This run uses the IHP SG13G2 PDK with a modified .lib file. The gates' delay, capacitance and power values were changed, so the results differ from those of the original IHP SG13G2. The other PDK files (.lef, .gds, wire RC) are unchanged.

File: src/rtl/shot_clock_param.sv
// Shot-clock counter: two-digit BCD countdown with prescaler, full/short reload,
// timed expiry alarm and 7-segment decode with optional leading-zero blanking.
module shot_clock_param #(
  parameter int unsigned CLK_DIV        = 50_000_000,
  parameter int unsigned PRESET_FULL    = 24,
  parameter int unsigned PRESET_SHORT   = 14,
  parameter int unsigned ALARM_CYCLES   = 100_000_000,
  parameter bit          SEG_ACTIVE_LOW = 1'b1,
  parameter bit          BLANK_LZ       = 1'b0
) (
  input  logic       clk,
  input  logic       rst,
  input  logic       pause,
  input  logic       reload_full,
  input  logic       reload_short,
  output logic [3:0] timesh,
  output logic [3:0] timesl,
  output logic       alarm,
  output logic       expired,
  output logic [6:0] display1,
  output logic [6:0] display2
);

  localparam int unsigned PW = (CLK_DIV > 1) ? $clog2(CLK_DIV) : 1;
  localparam int unsigned AW = (ALARM_CYCLES > 1) ? $clog2(ALARM_CYCLES) : 1;

  localparam logic [PW-1:0] PreMax = PW'(CLK_DIV - 1);
  localparam logic [AW-1:0] AlmMax = AW'((ALARM_CYCLES > 0) ? ALARM_CYCLES - 1 : 0);

  localparam logic [3:0] FullTens   = 4'(PRESET_FULL / 10);
  localparam logic [3:0] FullUnits  = 4'(PRESET_FULL % 10);
  localparam logic [3:0] ShortTens  = 4'(PRESET_SHORT / 10);
  localparam logic [3:0] ShortUnits = 4'(PRESET_SHORT % 10);

  typedef enum logic [0:0] {StCount, StExpired} state_e;

  state_e        state_q, state_d;
  logic [3:0]    tens_q, tens_d;
  logic [3:0]    units_q, units_d;
  logic [PW-1:0] presc_q, presc_d;
  logic [AW-1:0] acnt_q, acnt_d;
  logic          alarm_q, alarm_d;

  always_ff @(posedge clk) begin
    if (rst) begin
      state_q <= StCount;
      tens_q  <= FullTens;
      units_q <= FullUnits;
      presc_q <= '0;
      acnt_q  <= '0;
      alarm_q <= 1'b0;
    end else begin
      state_q <= state_d;
      tens_q  <= tens_d;
      units_q <= units_d;
      presc_q <= presc_d;
      acnt_q  <= acnt_d;
      alarm_q <= alarm_d;
    end
  end

  always_comb begin
    state_d = state_q;
    tens_d  = tens_q;
    units_d = units_q;
    presc_d = presc_q;
    acnt_d  = acnt_q;
    alarm_d = alarm_q;

    if (reload_full || reload_short) begin
      // Full preset wins when both reloads are asserted together.
      tens_d  = reload_full ? FullTens : ShortTens;
      units_d = reload_full ? FullUnits : ShortUnits;
      presc_d = '0;
      acnt_d  = '0;
      alarm_d = 1'b0;
      state_d = StCount;
    end else begin
      case (state_q)
        StCount: begin
          if (!pause) begin
            if (presc_q == PreMax) begin
              presc_d = '0;
              if (units_q == 4'd0) begin
                units_d = 4'd9;
                tens_d  = tens_q - 4'd1;
              end else begin
                units_d = units_q - 4'd1;
              end
              if (tens_q == 4'd0 && units_q == 4'd1) begin
                state_d = StExpired;
                alarm_d = 1'b1;
                acnt_d  = '0;
              end
            end else begin
              presc_d = presc_q + PW'(1);
            end
          end
        end
        StExpired: begin
          // A zero duration keeps the alarm latched until the next reload.
          if (alarm_q && ALARM_CYCLES != 0) begin
            if (acnt_q == AlmMax) begin
              alarm_d = 1'b0;
            end else begin
              acnt_d = acnt_q + AW'(1);
            end
          end
        end
        default: ;
      endcase
    end
  end

  function automatic logic [6:0] seg7(input logic [3:0] d);
    logic [6:0] s;
    case (d)
      4'd0:    s = 7'b0111111;
      4'd1:    s = 7'b0000110;
      4'd2:    s = 7'b1011011;
      4'd3:    s = 7'b1001111;
      4'd4:    s = 7'b1100110;
      4'd5:    s = 7'b1101101;
      4'd6:    s = 7'b1111101;
      4'd7:    s = 7'b0000111;
      4'd8:    s = 7'b1111111;
      4'd9:    s = 7'b1101111;
      default: s = 7'b0000000;
    endcase
    return s;
  endfunction

  logic [6:0] seg_tens, seg_units;

  always_comb begin
    seg_tens  = (BLANK_LZ && tens_q == 4'd0) ? 7'b0000000 : seg7(tens_q);
    seg_units = seg7(units_q);
  end

  assign display1 = SEG_ACTIVE_LOW ? ~seg_tens : seg_tens;
  assign display2 = SEG_ACTIVE_LOW ? ~seg_units : seg_units;
  assign timesh   = tens_q;
  assign timesl   = units_q;
  assign alarm    = alarm_q;
  assign expired  = (state_q == StExpired);

endmodule

File: config.mk
export PLATFORM = ihp-sg13g2
export DESIGN_NAME = shot_clock_param
export DESIGN_NICKNAME = d
export VERILOG_FILES = /design/src/rtl/shot_clock_param.sv
export SDC_FILE = /design/constraint.sdc
export NUM_CORES = 1
export LEC_CHECK = 0
export BUFFER_PORTS_ARGS = -buffer_cell sg13g2_buf_2
export CORE_MARGIN = 22
export CORE_UTILIZATION = 60
export DETAILED_ROUTE_END_ITERATION = 6
export LIB_FILES = /design/modified/sg13g2_stdcell_typ_1p20V_25C.lib
export PLACE_DENSITY = 0.81
export SLEW_MARGIN = 20
export SYNTH_ARGS = -nofsm -noshare
export SYNTH_HDL_FRONTEND = slang
export SYNTH_SLANG_ARGS = --single-unit
File: constraint.sdc
create_clock -name clk -period 1.6 [get_ports clk]
set_clock_uncertainty 0.05 [all_clocks]
set_input_delay 0.08 -clock clk [delete_from_list [all_inputs] [get_ports clk]]
set_output_delay 0.08 -clock clk [all_outputs]
set_load 0.005 [all_outputs]
File: ihp-sg13g2_excerpts/config.mk
# From ihp-sg13g2/config.mk (excerpt)
# The design's config.mk overrides what is set with ?=.
export DONT_USE_CELLS += \
sg13g2_lgcp_1 \
sg13g2_sighold \
sg13g2_slgcp_1 \
sg13g2_dfrbp_2
export CORE_MARGIN ?= 17.5
export PLACE_DENSITY ?= 0.65
export MIN_ROUTING_LAYER    ?= Metal2
export MAX_ROUTING_LAYER    ?= Metal5
File: ihp-sg13g2_excerpts/tech.lef
# From ihp-sg13g2/lef/sg13g2_tech.lef (excerpt)
LAYER Metal1
  TYPE ROUTING ;
  DIRECTION HORIZONTAL ;
  PITCH 0.42 ;
  WIDTH 0.16 ;
END Metal1
LAYER Metal2
  TYPE ROUTING ;
  DIRECTION VERTICAL ;
  PITCH 0.48 ;
  WIDTH 0.20 ;
END Metal2
LAYER Metal3
  TYPE ROUTING ;
  DIRECTION HORIZONTAL ;
  PITCH 0.42 ;
  WIDTH 0.20 ;
END Metal3
LAYER Metal4
  TYPE ROUTING ;
  DIRECTION VERTICAL ;
  PITCH 0.48 ;
  WIDTH 0.20 ;
END Metal4
LAYER Metal5
  TYPE ROUTING ;
  DIRECTION HORIZONTAL ;
  PITCH 0.42 ;
  WIDTH 0.20 ;
END Metal5
# From ihp-sg13g2/lef/sg13g2_stdcell.lef (excerpt)
SITE CoreSite
  CLASS CORE ;
  SIZE 0.48 BY 3.78 ;
END CoreSite
File: ihp-sg13g2_excerpts/setRC.tcl
# From ihp-sg13g2/setRC.tcl (excerpt)
# Resistance in kohm and capacitance in pF, per um of wire. Final timing uses extracted values instead.
set_layer_rc -layer Metal2 -resistance 2.53519E-03 -capacitance 1.69121E-04
set_layer_rc -layer Metal3 -resistance 1.54329E-03 -capacitance 1.82832E-04
set_layer_rc -layer Metal4 -resistance 6.31424E-04 -capacitance 1.66454E-04
set_layer_rc -layer Metal5 -resistance 6.84051E-04 -capacitance 8.57431E-05
set_wire_rc -signal -resistance 2.07259E-03 -capacitance 1.73072E-04
set_wire_rc -clock -resistance 2.48603E-03 -capacitance 1.44812E-04
File: ihp-sg13g2_excerpts/modified/cells.lib
/* modified .lib: these are not the original PDK's values */
/* Excerpt of the modified library that the flow read. It holds, for a selection of cell families,
   the type with the most total area after synthesis (run 1). Some cells of the worst setup path
   after synthesis (run 1) are included. Some of that path's arcs have their delay table, with only
   the index points near the path's slews and loads. Where several tables fit an arc's edges, the
   slowest sets its delay; tables that set no delay on this path are left out. The other tables are
   samples, cut to their first index points. Everything else is left out. */
/* /design/modified/sg13g2_stdcell_typ_1p20V_25C.lib (modified) */
library (sg13g2_stdcell_typ_1p20V_25C) {
  delay_model : table_lookup;
  capacitive_load_unit (1,pf);
  leakage_power_unit : "1pW";
  time_unit : "1ns";
  voltage_unit : "1V";
  nom_voltage : 1.2;
  power_lut_template (POWER_7x7ds1) {
    variable_1 : input_transition_time;
    variable_2 : total_output_net_capacitance;
  }
  lu_table_template (TIMING_DELAY_7x7ds1) {
    variable_1 : input_net_transition;
    variable_2 : total_output_net_capacitance;
  }
  power_lut_template (passive_POWER_7x1ds1) {
    variable_1 : input_transition_time;
  }
  cell (sg13g2_a21oi_1) {
    area : 9.072;
    cell_leakage_power : 162.557;
    pin (Y) {
      direction : "output";
      function : "!((A1*A2)+B1)";
      timing () {
        related_pin : "A1";
        timing_sense : negative_unate;
        timing_type : combinational;
        cell_rise (TIMING_DELAY_7x7ds1) {
          index_1 ("0.0186, 0.0966, 0.174");
          index_2 ("0.001, 0.0234, 0.039");
          values ( \
            "0.0370591, 0.141175, 0.212301", \
            "0.0573918, 0.166818, 0.238279", \
            "0.0685219, 0.188377, 0.260747" \
          );
        }
      }
    }
    pin (A1) {
      direction : "input";
      capacitance : 0.00259197;
    }
    pin (A2) {
      direction : "input";
      capacitance : 0.00262256;
    }
    pin (B1) {
      direction : "input";
      capacitance : 0.00247533;
    }
  }
  cell (sg13g2_and2_1) {
    area : 9.072;
    cell_leakage_power : 288.981;
    pin (X) {
      direction : "output";
      function : "(A*B)";
    }
    pin (A) {
      direction : "input";
      capacitance : 0.00277139;
    }
    pin (B) {
      direction : "input";
      capacitance : 0.00276437;
    }
  }
  cell (sg13g2_and4_1) {
    area : 14.5152;
    pin (X) {
      direction : "output";
      function : "(A*B*C*D)";
      timing () {
        related_pin : "C";
        timing_sense : positive_unate;
        timing_type : combinational;
        cell_rise (TIMING_DELAY_7x7ds1) {
          index_1 ("0.0186, 0.0966");
          index_2 ("0.001, 0.0234, 0.039");
          values ( \
            "0.115325, 0.186058, 0.22441", \
            "0.139387, 0.210366, 0.248989" \
          );
        }
      }
    }
    pin (A) {
      direction : "input";
      capacitance : 0.00258305;
    }
    pin (B) {
      direction : "input";
      capacitance : 0.00272041;
    }
    pin (C) {
      direction : "input";
      capacitance : 0.0027154;
    }
    pin (D) {
      direction : "input";
      capacitance : 0.00272407;
    }
  }
  cell (sg13g2_buf_1) {
    area : 7.2576;
    cell_leakage_power : 133.484;
    pin (X) {
      direction : "output";
      function : "A";
    }
    pin (A) {
      direction : "input";
      capacitance : 0.00196915;
    }
  }
  cell (sg13g2_buf_4) {
    area : 14.5152;
    pin (X) {
      direction : "output";
      function : "A";
      timing () {
        related_pin : "A";
        timing_sense : positive_unate;
        timing_type : combinational;
        cell_fall (TIMING_DELAY_7x7ds1) {
          index_1 ("0.0186, 0.0966, 0.174");
          index_2 ("0.001, 0.0936");
          values ( \
            "0.069938, 0.141844", \
            "0.111827, 0.184862", \
            "0.139468, 0.21484" \
          );
        }
      }
    }
    pin (A) {
      direction : "input";
      capacitance : 0.00322087;
    }
  }
  cell (sg13g2_dfrbpq_1) {
    area : 48.9888;
    cell_leakage_power : 571.778;
    pin (Q) {
      direction : "output";
      function : "IQ";
      timing () {
        related_pin : "CLK";
        timing_sense : non_unate;
        timing_type : rising_edge;
        cell_fall (TIMING_DELAY_7x7ds1) {
          index_1 ("0.0186, 0.0966, 0.174");
          index_2 ("0.001, 0.0234");
          values ( \
            "0.157371, 0.2133", \
            "0.195732, 0.25179", \
            "0.221521, 0.277549" \
          );
        }
      }
    }
    pin (CLK) {
      direction : "input";
      capacitance : 0.00232653;
      internal_power () {
        rise_power (passive_POWER_7x1ds1) {
          index_1 ("0.0186, 0.0966");
          values ( \
            "0.00574434, 0.00554346" \
          );
        }
      }
    }
    pin (D) {
      direction : "input";
      capacitance : 0.00119248;
    }
    pin (RESET_B) {
      direction : "input";
      capacitance : 0.00427279;
    }
    ff (IQ,IQN) {
      clear : "RESET_B'";
      clocked_on : "CLK";
      next_state : "D";
    }
  }
  cell (sg13g2_inv_1) {
    area : 5.4432;
    cell_leakage_power : 63.6332;
    pin (Y) {
      direction : "output";
      function : "!(A)";
      timing () {
        related_pin : "A";
        timing_sense : negative_unate;
        timing_type : combinational;
        cell_rise (TIMING_DELAY_7x7ds1) {
          index_1 ("0.0186, 0.0966, 0.174");
          index_2 ("0.001, 0.0234");
          values ( \
            "0.01748, 0.0721624", \
            "0.0338584, 0.108272", \
            "0.0420404, 0.136876" \
          );
        }
      }
    }
    pin (A) {
      direction : "input";
      capacitance : 0.00255203;
    }
  }
  cell (sg13g2_mux2_1) {
    area : 18.144;
    cell_leakage_power : 438.483;
    pin (X) {
      direction : "output";
      function : "(!S*A0)+(S*A1)";
      timing () {
        related_pin : "S";
        timing_sense : negative_unate;
        timing_type : combinational;
        when : "(A0 * !A1)";
        cell_fall (TIMING_DELAY_7x7ds1) {
          index_1 ("0.174, 0.3294");
          index_2 ("0.001, 0.0234");
          values ( \
            "0.237717, 0.318758", \
            "0.275252, 0.356408" \
          );
        }
      }
    }
    pin (A0) {
      direction : "input";
      capacitance : 0.00264152;
    }
    pin (A1) {
      direction : "input";
      capacitance : 0.00274038;
    }
    pin (S) {
      direction : "input";
      capacitance : 0.00479779;
    }
  }
  cell (sg13g2_nand2_1) {
    area : 7.2576;
    cell_leakage_power : 111.306;
    pin (Y) {
      direction : "output";
      function : "!(A*B)";
    }
    pin (A) {
      direction : "input";
      capacitance : 0.00314566;
    }
    pin (B) {
      direction : "input";
      capacitance : 0.00324615;
    }
  }
  cell (sg13g2_nand3_1) {
    area : 9.072;
    pin (Y) {
      direction : "output";
      function : "!(A*B*C)";
      timing () {
        related_pin : "C";
        timing_sense : negative_unate;
        timing_type : combinational;
        cell_fall (TIMING_DELAY_7x7ds1) {
          index_1 ("0.0186, 0.0966");
          index_2 ("0.001, 0.0234");
          values ( \
            "0.0520075, 0.175187", \
            "0.0754325, 0.203624" \
          );
        }
      }
    }
    pin (A) {
      direction : "input";
      capacitance : 0.00313895;
    }
    pin (B) {
      direction : "input";
      capacitance : 0.00328034;
    }
    pin (C) {
      direction : "input";
      capacitance : 0.0032473;
    }
  }
  cell (sg13g2_nor2_1) {
    area : 7.2576;
    cell_leakage_power : 86.2404;
    pin (Y) {
      direction : "output";
      function : "!(A+B)";
      internal_power () {
        related_pin : "B";
        rise_power (POWER_7x7ds1) {
          index_1 ("0.0186, 0.0966, 0.174");
          index_2 ("0.001, 0.0234, 0.039");
          values ( \
            "0.00176056, 0.00208986, 0.00209184", \
            "0.00169482, 0.00189022, 0.00191822", \
            "0.00181627, 0.00187279, 0.0018878" \
          );
        }
      }
    }
    pin (A) {
      direction : "input";
      capacitance : 0.00255417;
    }
    pin (B) {
      direction : "input";
      capacitance : 0.00245201;
    }
  }
  cell (sg13g2_nor3_2) {
    area : 16.3296;
    pin (Y) {
      direction : "output";
      function : "!(A+B+C)";
      timing () {
        related_pin : "B";
        timing_sense : negative_unate;
        timing_type : combinational;
        cell_rise (TIMING_DELAY_7x7ds1) {
          index_1 ("0.0186, 0.0966");
          index_2 ("0.001, 0.0468");
          values ( \
            "0.0433473, 0.180495", \
            "0.0597932, 0.199987" \
          );
        }
      }
    }
    pin (A) {
      direction : "input";
      capacitance : 0.00483814;
    }
    pin (B) {
      direction : "input";
      capacitance : 0.00483151;
    }
    pin (C) {
      direction : "input";
      capacitance : 0.00468035;
    }
  }
  cell (sg13g2_o21ai_1) {
    area : 9.072;
    cell_leakage_power : 139.304;
    pin (Y) {
      direction : "output";
      function : "!((A1+A2)*B1)";
      timing () {
        related_pin : "B1";
        timing_sense : negative_unate;
        timing_type : combinational;
        when : "(!A1 * A2)";
        cell_rise (TIMING_DELAY_7x7ds1) {
          index_1 ("0.0186, 0.0966");
          index_2 ("0.001, 0.0234, 0.039");
          values ( \
            "0.0290945, 0.115288, 0.173328", \
            "0.0554911, 0.163454, 0.222756" \
          );
        }
      }
    }
    pin (A1) {
      direction : "input";
      capacitance : 0.00350641;
    }
    pin (A2) {
      direction : "input";
      capacitance : 0.00347422;
    }
    pin (B1) {
      direction : "input";
      capacitance : 0.00333802;
    }
  }
  cell (sg13g2_or2_1) {
    area : 9.072;
    pin (X) {
      direction : "output";
      function : "(A+B)";
      timing () {
        related_pin : "A";
        timing_sense : positive_unate;
        timing_type : combinational;
        cell_fall (TIMING_DELAY_7x7ds1) {
          index_1 ("0.0186, 0.0966");
          index_2 ("0.001, 0.0234");
          values ( \
            "0.114983, 0.195146", \
            "0.151389, 0.232572" \
          );
        }
      }
    }
    pin (A) {
      direction : "input";
      capacitance : 0.00222187;
    }
    pin (B) {
      direction : "input";
      capacitance : 0.00206741;
    }
  }
  cell (sg13g2_or4_1) {
    area : 14.5152;
    cell_leakage_power : 219.673;
    pin (X) {
      direction : "output";
      function : "(A+B+C+D)";
    }
    pin (A) {
      direction : "input";
      capacitance : 0.00232906;
    }
    pin (B) {
      direction : "input";
      capacitance : 0.00224744;
    }
    pin (C) {
      direction : "input";
      capacitance : 0.00221795;
    }
    pin (D) {
      direction : "input";
      capacitance : 0.00214406;
    }
  }
  cell (sg13g2_tiehi) {
    area : 7.2576;
    cell_leakage_power : 77.2279;
    pin (L_HI) {
      direction : "output";
      function : "1";
    }
  }
  cell (sg13g2_xnor2_1) {
    area : 14.5152;
    cell_leakage_power : 278.517;
    pin (Y) {
      direction : "output";
      function : "!(A^B)";
      timing () {
        related_pin : "A";
        timing_sense : non_unate;
        timing_type : combinational;
        cell_rise (TIMING_DELAY_7x7ds1) {
          index_1 ("0.0186, 0.0966, 0.174");
          index_2 ("0.001, 0.0234, 0.039");
          values ( \
            "0.0369893, 0.126762, 0.187916", \
            "0.0557177, 0.148636, 0.210038", \
            "0.0673521, 0.16753, 0.229461" \
          );
        }
      }
      internal_power () {
        related_pin : "B";
        rise_power (POWER_7x7ds1) {
          index_1 ("0.0186, 0.0966");
          index_2 ("0.001, 0.0234");
          values ( \
            "0.00421597, 0.00419845", \
            "0.00403726, 0.00412081" \
          );
        }
      }
    }
    pin (A) {
      direction : "input";
      capacitance : 0.00517205;
    }
    pin (B) {
      direction : "input";
      capacitance : 0.00468125;
    }
  }
}
The following results are with the modified .lib, not the original.
After elaboration in Yosys (flattened, before gate mapping)
Memories as Yosys holds them, arrays and structs flattened. A register that Yosys moved wholly into a read port is not among the register bits.
Index checks and enable logic that the tools add are counted.
{"block": "totals", "output_inout_bits": 24, "reg_bits": 63, "n_memories": 2, "mem_bits_ro": 224}
{"block": "classes", "bitwise": 4, "addsub": 4, "n_eq_ne": 10, "reduce_logical": 12, "mux": 28}
{"name": "(no name shown)", "depth": 16, "word_bits": 7, "read_ports": 1, "rd_clocked_by_memory_dff": 1, "wr": 0, "line": "117", "source": "case (d)"}
{"name": "(no name shown)", "depth": 16, "word_bits": 7, "read_ports": 1, "rd_clocked_by_memory_dff": 1, "wr": 0, "line": "117"}
{"operator": "$mux W27", "n": 5}
{"operator": "$pmux W27 S2", "n": 1}
{"operator": "$mux W4", "n": 10}
{"operator": "$add A27 B1 Y27 const B", "n": 1}
{"operator": "$eq A27 B27 Y1 const B", "n": 1}
{"operator": "$add A26 B1 Y26 const B", "n": 1}
{"operator": "$eq A26 B26 Y1 const B", "n": 1}
{"operator": "$mux W26", "n": 1}
{"operator": "$not A7 Y7", "n": 2}
{"operator": "$mux W1", "n": 9}
{"operator": "$logic_not A4 Y1", "n": 2}
{"operator": "$ne A2 B2 Y1 const B", "n": 4}
{"operator": "$sub A4 B1 Y4 const B", "n": 2}
{"operator": "$ne A2 B1 Y1 const B", "n": 3}
{"operator": "$reduce_and A3 Y1", "n": 2}
{"operator": "$reduce_and A5 Y1", "n": 1}
{"operator": "$eq A4 B1 Y1 const B", "n": 1}
{"operator": "$reduce_and A4 Y1", "n": 1}
{"operator": "$reduce_bool A2 Y1", "n": 2}
{"operator": "$mux W2", "n": 1}
{"operator": "$not A1 Y1", "n": 2}
{"operator": "$pmux W1 S2", "n": 1}
{"operator": "$reduce_and A2 Y1", "n": 1}
{"operator": "$reduce_or A2 Y1", "n": 1}
{"operator": "2 further kinds", "n": 2}

Depth between registers and ports, before layout
Gate-level depths: netlist (run 1).
{"block": "depth", "word_depth": 8, "mapped_depth": 10, "depth_no_buf": 8}

Least setup slack after synthesis (run 1)
OpenSTA, ideal clock, no wires.
{"block": "synth_path", "path_kind": "register -> register", "from": "register state_q (netlist: expired)", "to": "register, netlist name seg_units[1]", "n_path_buf": 2, "path_stages_with_launch": 10, "t_arrival_ns": 1.289, "required_ns": 1.419, "path_slack_ns": 0.130, "cell_sequence": "dfrbpq_1 -> or2_1 -> buf_4 -> nor3_2 -> and4_1 -> buf_2 -> nand3_1 -> o21ai_1 -> mux2_1 -> o21ai_1"}
{"block": "synth_between", "elab_chain_cells": 4}
{"element": "start: declaration", "line": "37", "source": "state_e state_q, state_d;"}
{"element": "start signal: assignment", "line": "46", "source": "state_q <= StCount;"}
{"element": "start signal: assignment", "line": "53", "source": "state_q <= state_d;"}
{"element": "$not A1 Y1 (no line)"}
{"element": "$reduce_and A3 Y1 (no line)"}
{"element": "$mux W4 (no line) (2 in a row)"}
Every way passes these cells.
A chain may end at the register's enable or synchronous reset.

Final worst setup path (run 1)
{"block": "layout_path", "from": "input pause", "to": "register, netlist name seg_units[5]"}
{"block": "layout_between", "elab_chain_cells": 4}
{"element": "start: declaration", "line": "13", "source": "input logic pause,"}
{"element": "$not A1 Y1 (no line)"}
{"element": "$reduce_and A3 Y1 (no line)"}
{"element": "$mux W4 (no line) (2 in a row)"}
Every way passes these cells.

Cells and area after synthesis (run 1), for the excerpt's cell types
{"cell": "dfrbpq_1", "n": 77, "total_area_um2": 3772.1}
{"cell": "nor2_1", "n": 78, "total_area_um2": 566.1}
{"cell": "xnor2_1", "n": 32, "total_area_um2": 464.5}
{"cell": "nand2_1", "n": 39, "total_area_um2": 283.0}
{"cell": "o21ai_1", "n": 21, "total_area_um2": 190.5}
{"cell": "nand3_1", "n": 20, "total_area_um2": 181.4}
{"cell": "inv_1", "n": 31, "total_area_um2": 168.7}
{"cell": "and2_1", "n": 17, "total_area_um2": 154.2}
{"cell": "a21oi_1", "n": 12, "total_area_um2": 108.9}
{"cell": "and4_1", "n": 7, "total_area_um2": 101.6}
{"cell": "buf_1", "n": 14, "total_area_um2": 101.6}
{"cell": "mux2_1", "n": 5, "total_area_um2": 90.7}
{"cell": "buf_4", "n": 6, "total_area_um2": 87.1}
{"cell": "or4_1", "n": 3, "total_area_um2": 43.5}
{"cell": "or2_1", "n": 4, "total_area_um2": 36.3}
{"cell": "nor3_2", "n": 1, "total_area_um2": 16.3}
{"cell": "tiehi", "n": 1, "total_area_um2": 7.3}
{"cell": "other types (19)", "n": 123, "total_area_um2": 1464.1}
{"cell": "total", "n": 491, "total_area_um2": 7838.1}

Worst setup path after synthesis (run 1), arc by arc
OpenSTA, ideal clock, no wires.
{"block": "synth_path_start", "path_kind": "register -> register", "launch_clock_arrival_ns": 0.0000}
{"cell": "dfrbpq_1", "pins": "CLK->Q", "edges": "rise->fall", "input_transition_ns": 0.0000, "fanout": 6, "load_cap_pF": 0.0176, "cell_delay_ns": 0.1896, "t_out_ns": 0.1896}
{"cell": "or2_1", "pins": "A->X", "edges": "fall->fall", "input_transition_ns": 0.0633, "fanout": 1, "load_cap_pF": 0.0031, "cell_delay_ns": 0.1434, "t_out_ns": 0.3330}
{"cell": "buf_4", "pins": "A->X", "edges": "fall->fall", "input_transition_ns": 0.0355, "fanout": 7, "load_cap_pF": 0.0267, "cell_delay_ns": 0.0990, "t_out_ns": 0.4321}
{"cell": "nor3_2", "pins": "B->Y", "edges": "fall->rise", "input_transition_ns": 0.0398, "fanout": 4, "load_cap_pF": 0.0142, "cell_delay_ns": 0.0876, "t_out_ns": 0.5197}
{"cell": "and4_1", "pins": "C->X", "edges": "rise->rise", "input_transition_ns": 0.0912, "fanout": 1, "load_cap_pF": 0.0023, "cell_delay_ns": 0.1419, "t_out_ns": 0.6616}
{"cell": "buf_2", "pins": "A->X", "edges": "rise->rise", "input_transition_ns": 0.0312, "fanout": 6, "load_cap_pF": 0.0238, "cell_delay_ns": 0.1087, "t_out_ns": 0.7704}
{"cell": "nand3_1", "pins": "C->Y", "edges": "rise->fall", "input_transition_ns": 0.0667, "fanout": 1, "load_cap_pF": 0.0032, "cell_delay_ns": 0.0791, "t_out_ns": 0.8495}
{"cell": "o21ai_1", "pins": "B1->Y", "edges": "fall->rise", "input_transition_ns": 0.0568, "fanout": 5, "load_cap_pF": 0.0159, "cell_delay_ns": 0.1066, "t_out_ns": 0.9561}
{"cell": "mux2_1", "pins": "S->X", "edges": "rise->fall", "input_transition_ns": 0.2133, "fanout": 1, "load_cap_pF": 0.0033, "cell_delay_ns": 0.2555, "t_out_ns": 1.2116}
{"cell": "o21ai_1", "pins": "A2->Y", "edges": "fall->rise", "input_transition_ns": 0.0457, "fanout": 1, "load_cap_pF": 0.0012, "cell_delay_ns": 0.0777, "t_out_ns": 1.2893}
{"block": "synth_path_end", "t_arrival_ns": 1.2893, "required_ns": 1.4190, "path_slack_ns": 0.1298}

The following results are with the modified .lib, not the original.
==> flow_metrics.env, run 1 <==
export IMPL_status="complete, but fails checks"
export IMPL_violations="max-fanout violations"
export IMPL_cpPeakStageDelay_ns=0.40
export IMPL_cp_start_kind="input pin"
export IMPL_synth_compound_area_share_pct=5.79
export IMPL_area_growth_pct=20.1
export IMPL_fill_cells=579
export IMPL_tap_cell_count=0
export IMPL_synthXorXnorAreaFrac_pct=9.63
export IMPL_postSynthAreaPerCell_um2=16.0
export IMPL_fin_cells=656
export IMPL_finalPower_w=0.00243
export IMPL_synth_area_mux_share_pct=1.16
export IMPL_final_cell_mix="nor2_1 (78), tiehi (77), dfrbpq_1 (74), buf_1 (52), buf_2 (40)"
export IMPL_yosysWarnings=1
export IMPL_setup_viol=0
export IMPL_start_util_pct=60.8
export IMPL_grt_pass1_wl_um=20900
export IMPL_synth_simple_area_share_pct=28.9
export IMPL_irDropWorstVdd_uv=2830
export IMPL_seqCellArea_um2=3780
export IMPL_drive_gt1_share_pct=12.7
export IMPL_drv_fanout=1
export IMPL_drt_initial_drc_count=212
export IMPL_ys_flop_type="dfrbpq_1"
export IMPL_fp_dieW_um=158
export IMPL_netlist_area_um2=7840
export IMPL_power_density_nw_per_um2=258
export IMPL_mostFrequentLayoutCell="nor2_1"
export IMPL_final_nets=660
export IMPL_io_buffer_count=28
export IMPL_netlist_instances=491
export IMPL_die_area_um2=25100
export IMPL_clkSlewWorstSetupHoldPaths_ns=0.04
export IMPL_clockBufferDepth=2
export IMPL_slew_headroom_pct=90.2
export IMPL_timing_hold_violations_final=0
export IMPL_drv_slew=0
export IMPL_setup_tns_ns=0
export IMPL_drt_pass1_iterations=5
export IMPL_critPathRequiredTime_ns=1.79
export IMPL_cts_buffers_inserted=17
export IMPL_pin_count=29
export IMPL_path_class="in2reg"
export IMPL_yosysUniqueCellTypes=36
export IMPL_endpoint_kind="register"
export IMPL_ys_seq_elements=77
export IMPL_wl_per_cell_um=19.8
export IMPL_core_um2=12900
export IMPL_grt_use_total_pct=7.26
export IMPL_vias=3678
export IMPL_path_cells="dlygate4sd3_1, buf_2, or2_1, buf_2, nor3_2, and4_1, buf_1, o21ai_1, buf_1, o21ai_1, a21o_1"
export IMPL_clock_sinks=77
export IMPL_finalCriticalPeriod_ns=1.57
export IMPL_timing_fmax_mhz=636
export IMPL_htree_levels=4
export IMPL_synth_comb_area_leader="simple AND/OR/NAND/NOR gates"
export IMPL_regToRegStartpoint="presc_q[23]"
export IMPL_synth_seq_area_share_pct=48.1
export IMPL_num_rows=30
export IMPL_insertion_delay_ns=0.36
export IMPL_crit_slowest_cell="dlygate4sd3_1"
export IMPL_gp_congestion=0.468
export IMPL_crit_arrival_ns=1.77
export IMPL_worst_pin_slew_ns=0.245
export IMPL_final_area_um2=9410
export IMPL_n_antenna_cell=0
export IMPL_grt_pass1_vias=3634
export IMPL_cts_tree="done"
export IMPL_routed_wl_um=13000
export IMPL_timing_hold_ws_ns=0.236
export IMPL_die_y_um=158
export IMPL_placed_cells=611
export IMPL_max_cap_violations=0
export IMPL_route_detailed_drc=0
export IMPL_grt_overflow=0
export IMPL_ctsRootBufferMaster="buf_4"
export IMPL_dpl_cell_area_um2=8670
export IMPL_avgViaCountPerCell=5.61
export IMPL_fin_crit_sh_pct=98.3
export IMPL_hold_class="reg2reg"
export IMPL_drtAntennaViolNets=0
export IMPL_antenna_found_initial=0
export IMPL_multi_input_area_um2=3610
export IMPL_dp_hpwl_um=9570
export IMPL_crit_start="pause"
export IMPL_worst_path_max_fanout=5
export IMPL_grt_max_degree=17
export IMPL_holdCritStartpoint="acnt_q[24]"
export IMPL_power_leakage_nw=347
through the flow:
step	utilization (%)	worst slack (ns)
final	73.0	0.0276
after global routing	73.0	-0.0565
after CTS	71.3	0.00351
after detailed placement	67.2	-0.0305
after global placement	67.2	0.0296
after floorplan	-	0.130
registers in the layout, indices dropped and copies added (netlist names):
signal	flops
timesh	4
presc_q	26
alarm	1
expired	1
seg_tens	7
timesl	4
seg_units	7
acnt_q	27
cell families (layout without fill, tap and decap cells):
kind of cell	count (synthesis)	count (layout)
compound gates	45	45
xor+xnor	52	52
other cells	1	77
mux	5	5
simple gates	249	249
flops	77	77
buf+inv	62	151
cells in the mapped netlist (all sizes together), types with 5 or more instances:
cell type	number	share of area, %
and4	7	1.3
a21oi	14	1.8
xor2	20	3.7
a21o	5	0.81
nand3b	7	1.1
xnor2	32	5.9
nor4	16	2.8
nand2b	5	0.58
or2	5	0.60
nand2	40	3.8
buf	30	3.9
mux2	5	1.2
nor2b	6	0.69
and3	5	0.81
and2	17	2.0
o21ai	21	2.4
nand4	14	1.9
nor2	78	7.2
nand3	20	2.3
nor3	23	2.8
inv	32	2.4
dfrbpq	77	48
final cells by class:
class,instances,share of cell area [%]
clock buffer,17,4.16
clock inverter,3,0.173
inverter,32,2.00
multi-input combinational,351,38.4
sequential,77,40.1
tie,77,5.94
timing repair buffer,99,9.23
critical path: cells and delay by family:
| family | cells | cell delay (ns) |
|---|---|---|
| AO/OA/AOI/OAI | 3 | 0.33 |
| buffers and inverters | 5 | 0.88 |
| AND/OR/NAND/NOR | 3 | 0.48 |
metal layers:
metal   routed length [um]  global-route usage, %  up-vias
Metal1                   -                      -     1948
Metal2                7060                   19.1     1611
Metal3                5230                   10.7      114
Metal4                 689                  0.339        5
Metal5                  24                      0        -
where the power goes:
group / switching [W] / internal [W]
Sequential: 0.00000171 / 0.00134
Combinational: 0.0000564 / 0.0000225
Clock: 0.000451 / 0.000554
Total: 0.000509 / 0.00192
what timing repair did:
item | CTS | global route
setup buffers | 3 | 17
setup endpoints to repair | 5 | 49
cloned | 0 | 0
hold buffers | 5 | 0
gates resized for setup | 3 | 21
pin swaps | 3 | 18
endpoints found under the hold margin | 7 | 0
worst paths after layout:
path / slack [ns] / depth (start not counted) / endpoint
worst min register to register: 0.24 / 2 / acnt_q[24]
worst max-delay path: 0.03 / 11 / seg_units[5]
worst min-delay path: 0.24 / 2 / acnt_q[24]
worst max register to register: 0.06 / 9 / seg_units[5]
Power figures use the tool's default switching activity.
==> run 2: changes to the inputs <==
--- a/config.mk
+++ b/config.mk
@@ -5,12 +5,13 @@
 export SDC_FILE = /design/constraint.sdc
 export NUM_CORES = 1
 export LEC_CHECK = 0
+export ABC_AREA = 1
 export BUFFER_PORTS_ARGS = -buffer_cell sg13g2_buf_2
 export CORE_MARGIN = 22
 export CORE_UTILIZATION = 60
 export DETAILED_ROUTE_END_ITERATION = 6
 export LIB_FILES = /design/modified/sg13g2_stdcell_typ_1p20V_25C.lib
-export PLACE_DENSITY = 0.81
+export PLACE_DENSITY = 0.82
 export SLEW_MARGIN = 20
 export SYNTH_ARGS = -nofsm -noshare
 export SYNTH_HDL_FRONTEND = slang
The following results are with the modified .lib, not the original.
==> run 2 against run 1 <==
  * The flow still finishes with violations (max-fanout violations)
  * Final cell count up 3.4%
  * Critical path depth shrank 2
  * Non-clock buffer count down 54
  * Via count rose by 0.52%
  * Die area decreased by 1.2%
  * Sequential cell count unchanged
  * Core utilization decreased by 0.64 points
  * Global-route usage grew 0.096 points
  * Sequential power about the same
  * Clock-buffer cell count is the same
  * Combinational power is 9.1% higher
  * Critical endpoint is now timesh[3]
==> flow_metrics.env, run 2 <==
export IMPL_drt_initial_drc_count=204
export IMPL_insertion_delay_ns=0.35
export IMPL_postSynthAreaPerCell_um2=14.0
export IMPL_start_util_pct=62.1
export IMPL_regToRegStartpoint="presc_q[20]"
export IMPL_dp_slack_ns=0.181
export IMPL_clockBufferDepth=2
export IMPL_cpPeakStageDelay_ns=0.43
export IMPL_drt_pass1_iterations=5
export IMPL_worst_path_max_fanout=7
export IMPL_dpl_cell_area_um2=8470
export IMPL_power_leakage_nw=311
export IMPL_crit_buf_inv=5
export IMPL_netlist_area_um2=7710
export IMPL_synth_top_area_share_pct=48.9
export IMPL_avgViaCountPerCell=5.45
export IMPL_route_detailed_drc=0
export IMPL_synth_most_common_cell="nor2_1"
export IMPL_synth_area_leaders="dfrbpq_1 (49%), nor2_1 (12%), nor3_1 (9.3%), inv_1 (6.6%), nand2_1 (3.3%)"
export IMPL_drtAntennaViolNets=0
export IMPL_wl_metal3_um=4600
export IMPL_critPathRequiredTime_ns=1.78
export IMPL_r2r_slack_ns=0.11
export IMPL_fin_crit_sh_pct=95.5
export IMPL_timing_fmax_mhz=655
export IMPL_cts_buffers_inserted=17
export IMPL_die_area_um2=24800
export IMPL_n_antenna_cell=0
export IMPL_status="complete, but fails checks"
export IMPL_cts_tree="done"
export IMPL_ys_seq_elements=77
export IMPL_num_rows=29
export IMPL_final_nets=682
export IMPL_grt_pass1_wl_um=20900
export IMPL_reg_top3="acnt_q x27, presc_q x26"
export IMPL_cp_start_kind="input pin"
export IMPL_ys_flop_type="dfrbpq_1"
export IMPL_endpoint_kind="register"
export IMPL_netlist_instances=549
export IMPL_finalCriticalPeriod_ns=1.53
export IMPL_holdCritStartpoint="acnt_q[26]"
export IMPL_drt_metal2_wl_um=7570
export IMPL_regToRegEndpoint="timesh[3]"
export IMPL_path_depth=9
export IMPL_fill_cells=606
export IMPL_synth_seq_area_share_pct=48.9
export IMPL_grt_use_total_pct=7.36
export IMPL_holdPathStages=2
export IMPL_grt_max_degree=17
export IMPL_dr_wl_metal4_um=546
export IMPL_worst_pin_slew_ns=0.333
export IMPL_drv_fanout=1
export IMPL_path_class="in2reg"
export IMPL_seqCellArea_um2=3770
export IMPL_setup_tns_ns=0
export IMPL_largest_reg_flops=27
export IMPL_io_buffer_count=28
export IMPL_timing_hold_violations_final=0
export IMPL_multi_input_area_um2=3270
export IMPL_synth_common_cells="nor2_1 (130), inv_1 (93), nor3_1 (79)"
export IMPL_violations="max-fanout violations"
export IMPL_tap_cell_count=0
export IMPL_core_um2=12400
export IMPL_hold_class="reg2reg"
export IMPL_dp_hpwl_um=9910
export IMPL_vias=3697
export IMPL_max_cap_violations=0
export IMPL_area_growth_pct=16.5
export IMPL_grt_overflow=0
export IMPL_yosysTopAreaCell="dfrbpq_1"
export IMPL_crit_family="buffers and inverters"
export IMPL_setup_ws_ns=0.0724
export IMPL_routed_wl_um=12700
export IMPL_mostFrequentLayoutCell="nor2_1"
export IMPL_reg2reg_depth=8
export IMPL_antenna_found_initial=0
export IMPL_grt_pass1_vias=3564
export IMPL_fp_dieW_um=157
export IMPL_pin_count=29
export IMPL_irDropWorstVdd_uv=6150
export IMPL_hold_path_end="acnt_q[26]"
export IMPL_clock_sinks=77
export IMPL_drive_gt1_share_pct=14.5
export IMPL_crit_arrival_ns=1.71
export IMPL_path_common_cell="dlygate4sd3_1"
export IMPL_rsz0062_at_grt="false"
export IMPL_power_density_nw_per_um2=271
export IMPL_yosysUniqueCellTypes=28
export IMPL_path_cells="dlygate4sd3_1, buf_2, nor2_1, dlygate4sd3_1, inv_1, nor3_1, a21oi_1, nor2_2, dlygate4sd3_1"
export IMPL_die_y_um=157
export IMPL_htree_levels=4
export IMPL_clkSlewWorstSetupHoldPaths_ns=0.04
export IMPL_setup_viol=0
export IMPL_drv_slew=0
export IMPL_regMostFlops="acnt_q"
export IMPL_wl_per_cell_um=18.8
export IMPL_final_area_um2=8980
export IMPL_cts_setup_buffers=0
export IMPL_final_util_pct=72.3
export IMPL_ctsRootBufferMaster="buf_4"
export IMPL_final_cell_mix="nor2_1 (130), inv_1 (95), nor3_1 (79), dfrbpq_1 (77), tiehi (77)"
export IMPL_slew_headroom_pct=86.7
export IMPL_yosysWarnings=1
export IMPL_crit_slowest_cell="dlygate4sd3_1"
export IMPL_gp_congestion=0.490
## run 2: changes by cell type after synthesis, sizes merged, moves of 18 or more
cell / previous run / this run
nor3: 23 / 94
nor2: 78 / 144
inv: 32 / 97
xnor2: 32 / 4
o21ai: 21 / 1
xor2: 20 / 0
buf: 30 / 12
## run 2: power by group
part,internal (W),switching [W],total (W)
combinational,0.0000248,0.0000612,0.0000861
sequential,0.00134,0.00000439,0.00135
clock,0.000554,0.000445,0.000999
## run 2: metrics by stage
step,std cells,power [W],hold WS [ns]
after CTS,678,0.00246,0.226
final,678,0.00243,0.222
after floorplan,625,0.00141,0.136
after global placement,652,0.00143,0.204
after detailed placement,652,0.00144,0.214
after global routing,678,0.00255,0.235
## run 2: worst register-to-register path, stage by stage (launching register included)
cell and delay (ns):
dfrbpq_1 0.23, nor2b_1 0.10, nand2_2 0.10, nor3_1 0.09
nand2_1 0.06, nor4_2 0.17, a21oi_1 0.10, nor2_2 0.06
dlygate4sd3_1 0.41
## run 2: logic make-up after synthesis
family | share of synthesized area (%)
other cells | 0.0941
compound gates | 2.78
flops | 48.9
simple gates | 38.8
buf+inv | 8.66
xor+xnor | 0.753
## run 2: timing repair
| item | in CTS | in global routing |
|---|---|---|
| hold endpoints to repair | 17 | 0 |
| endpoints found under the setup margin | 0 | 5 |
| hold buffers | 6 | 0 |
| gates resized for setup | 0 | 4 |
## run 2: area by class of cell
| cell class | instances | share of cell area, % |
|---|---|---|
| sequential | 77 | 42.0 |
| inverter | 97 | 5.98 |
| tie | 77 | 6.22 |
| clock inverter | 3 | 0.182 |
| multi-input combinational | 362 | 36.4 |
| timing repair buffer | 45 | 4.91 |
| clock buffer | 17 | 4.36 |
## run 2: worst max path at each step
stage | start | endpoint | slack [ns]
after global routing | presc_q[20] | timesh[3] | 0.02
after CTS | reload_full | seg_units[1] | 0.08
after floorplan | presc_q[4] | presc_q[25] | 0.48
after global placement | presc_q[20] | acnt_q[23] | 0.25
after detailed placement | presc_q[0] | presc_q[23] | 0.18
final | reload_full | timesh[3] | 0.07
## run 2: metal layers
metal / GRT usage (%) / share of wire, %
Metal2: 21.1 / 59
Metal3: 9.68 / 36
Metal4: 0.151 / 4.3
Metal5: 0 / 0.12
==> run 3: changes to the inputs <==
--- a/config.mk
+++ b/config.mk
@@ -7,11 +7,13 @@
 export LEC_CHECK = 0
 export ABC_AREA = 1
 export BUFFER_PORTS_ARGS = -buffer_cell sg13g2_buf_2
+export CELL_PAD_IN_SITES_DETAIL_PLACEMENT = 1
+export CELL_PAD_IN_SITES_GLOBAL_PLACEMENT = 1
 export CORE_MARGIN = 22
-export CORE_UTILIZATION = 60
+export CORE_UTILIZATION = 47
 export DETAILED_ROUTE_END_ITERATION = 6
 export LIB_FILES = /design/modified/sg13g2_stdcell_typ_1p20V_25C.lib
-export PLACE_DENSITY = 0.82
+export PLACE_DENSITY_LB_ADDON = 0.1
 export SLEW_MARGIN = 20
 export SYNTH_ARGS = -nofsm -noshare
 export SYNTH_HDL_FRONTEND = slang
The following results are with the modified .lib, not the original.
==> run 3 against run 2 <==
  * The run still ends with max-fanout violations unresolved
  * Global-route usage is 0.47 points lower
  * Sequential cell count is the same
  * Maximum frequency increased by 4.3%
  * Cell area hardly changed
  * Via count shrank 2.6%
  * Setup slack improved by 0.063 ns
  * Clock power barely moved
  * Hold slack about the same
  * Clock-buffer cell count unchanged
  * Critical path type is now reg2reg
==> flow_metrics.env, run 3 (synthesis gave the netlist of run 2 again) <==
export IMPL_final_cell_mix="nor2_1 (130), inv_1 (96), nor3_1 (79), dfrbpq_1 (77), tiehi (77)"
export IMPL_die_y_um=172
export IMPL_drt_metal2_wl_um=8450
export IMPL_regMostFlops="acnt_q"
export IMPL_power_leakage_nw=504
export IMPL_timing_hold_violations_final=0
export IMPL_crit_arrival_ns=1.65
export IMPL_drv_fanout=1
export IMPL_final_util_pct=56.4
export IMPL_holdPathStages=2
export IMPL_irDropWorstVdd_uv=5940
export IMPL_critPathRequiredTime_ns=1.78
export IMPL_worst_pin_slew_ns=0.204
export IMPL_dp_slack_ns=0.125
export IMPL_clock_sinks=77
export IMPL_grt_pass1_wl_um=23700
export IMPL_grt_max_degree=17
export IMPL_vias=3600
export IMPL_hold_class="reg2reg"
export IMPL_core_um2=15900
export IMPL_placed_cells=653
export IMPL_hold_path_end="acnt_q[16]"
export IMPL_fin_cells=680
export IMPL_clockBufferDepth=2
export IMPL_io_buffer_count=28
export IMPL_wl_per_cell_um=20.6
export IMPL_start_util_pct=48.4
export IMPL_route_detailed_drc=0
export IMPL_avgViaCountPerCell=5.29
export IMPL_reg_top3="acnt_q x27, presc_q x26"
export IMPL_dp_hpwl_um=11100
export IMPL_finalCriticalPeriod_ns=1.47
export IMPL_reg2reg_depth=9
export IMPL_rsz0062_at_grt="false"
export IMPL_n_antenna_cell=0
export IMPL_fin_crit_sh_pct=91.6
export IMPL_drt_pass1_iterations=4
export IMPL_cpPeakStageDelay_ns=0.42
export IMPL_worst_path_max_fanout=6
export IMPL_mostFrequentLayoutCell="nor2_1"
export IMPL_final_nets=684
export IMPL_r2r_slack_ns=0.13
export IMPL_top_layer="Metal4"
export IMPL_power_density_nw_per_um2=273
export IMPL_largest_reg_flops=27
export IMPL_dr_wl_metal4_um=234
export IMPL_path_common_cell="nor3_1"
export IMPL_endpoint_kind="register"
export IMPL_grt_use_total_pct=6.89
export IMPL_max_cap_violations=0
export IMPL_status="complete, but fails checks"
export IMPL_regToRegEndpoint="timesh[3]"
export IMPL_tap_cell_count=0
export IMPL_insertion_delay_ns=0.35
export IMPL_die_area_um2=29600
export IMPL_wl_metal3_um=5300
export IMPL_crit_slowest_cell="dlygate4sd3_1"
export IMPL_routed_wl_um=14000
export IMPL_grt_pass1_vias=3953
export IMPL_holdCritStartpoint="acnt_q[16]"
export IMPL_antenna_found_initial=0
export IMPL_area_growth_pct=16.6
export IMPL_pin_count=29
export IMPL_drt_initial_drc_count=137
export IMPL_cts_tree="done"
export IMPL_gp_congestion=0.476
export IMPL_setup_ws_ns=0.135
export IMPL_setup_tns_ns=0
export IMPL_drtAntennaViolNets=0
export IMPL_violations="max-fanout violations"
export IMPL_grt_overflow=0
export IMPL_path_class="reg2reg"
export IMPL_slew_headroom_pct=91.9
export IMPL_final_area_um2=8990
export IMPL_htree_levels=4
export IMPL_timing_fmax_mhz=683
export IMPL_ctsRootBufferMaster="buf_4"
export IMPL_regToRegStartpoint="presc_q[20]"
export IMPL_dpl_cell_area_um2=8480
export IMPL_drv_slew=0
export IMPL_cp_start_kind="register"
export IMPL_cts_buffers_inserted=17
export IMPL_num_rows=33
export IMPL_setup_viol=0
export IMPL_fp_dieW_um=172
export IMPL_path_cells="nor2b_1, nand2_2, nor3_1, nand2_1, nor4_2, nor3_1, a21oi_1, nor2_2, dlygate4sd3_1"
export IMPL_drive_gt1_share_pct=14.3
export IMPL_clkSlewWorstSetupHoldPaths_ns=0.04
## run 3: cell count changes in the layout (fill, tap and decap cells not counted), sizes merged
cell and delta:
buf +2
## run 3: through the flow
stage               power, W  hold WS, ns
floorplan            0.00141        0.136
global placement     0.00143        0.207
detailed placement   0.00144        0.211
CTS                  0.00248        0.223
global route         0.00257        0.232
finish               0.00245        0.222
## run 3: report_power, final
group,total [W],internal (W),switching [W]
combinational,0.0000864,0.0000242,0.0000621
sequential,0.00135,0.00134,0.00000372
clock,0.00102,0.000554,0.000467
## run 3: area by class of cell
cell class | count | area [um2]
clock inverters | 3 | 16.3
inverters | 97 | 535
clock buffers | 17 | 392
repair buffers | 47 | 450
fillers | 1152 | 6940
multi-input cells | 362 | 3270
tie cells | 77 | 559
flip-flops and latches | 77 | 3770
## run 3: critical path: cells and delay by family (launching register included)
| family | cells | cell delay [ns] |
|---|---|---|
| simple gates | 7 | 0.58 |
| buf+inv | 1 | 0.42 |
| compound gates | 1 | 0.08 |
| flops | 1 | 0.22 |
## run 3: worst max-delay path by stage
stage                start          end  slack [ns]
2_1_floorplan   presc_q[4]  presc_q[25]        0.48
6_report       presc_q[20]    timesh[3]        0.13
3_3_place_gp     timesh[0]    acnt_q[7]        0.22
4_1_cts          timesh[0]    acnt_q[7]        0.11
3_5_place_dp     timesh[0]    acnt_q[7]        0.12
5_1_grt          timesh[0]    acnt_q[7]        0.01
## run 3: timing repair
item / 4_1_cts / 5_1_grt
hold buffers: 6 / 0
endpoints found under the hold margin: 17 / 0
setup buffers: 0 / 1
resized for setup: 0 / 1
setup endpoints to repair: 0 / 2
## run 3: routing by layer
metal | up-vias | global-route usage [%]
Metal5 | - | 0
Metal1 | 1986 | -
Metal3 | 37 | 9.53
Metal2 | 1577 | 19.1
Metal4 | 0 | 0.0786
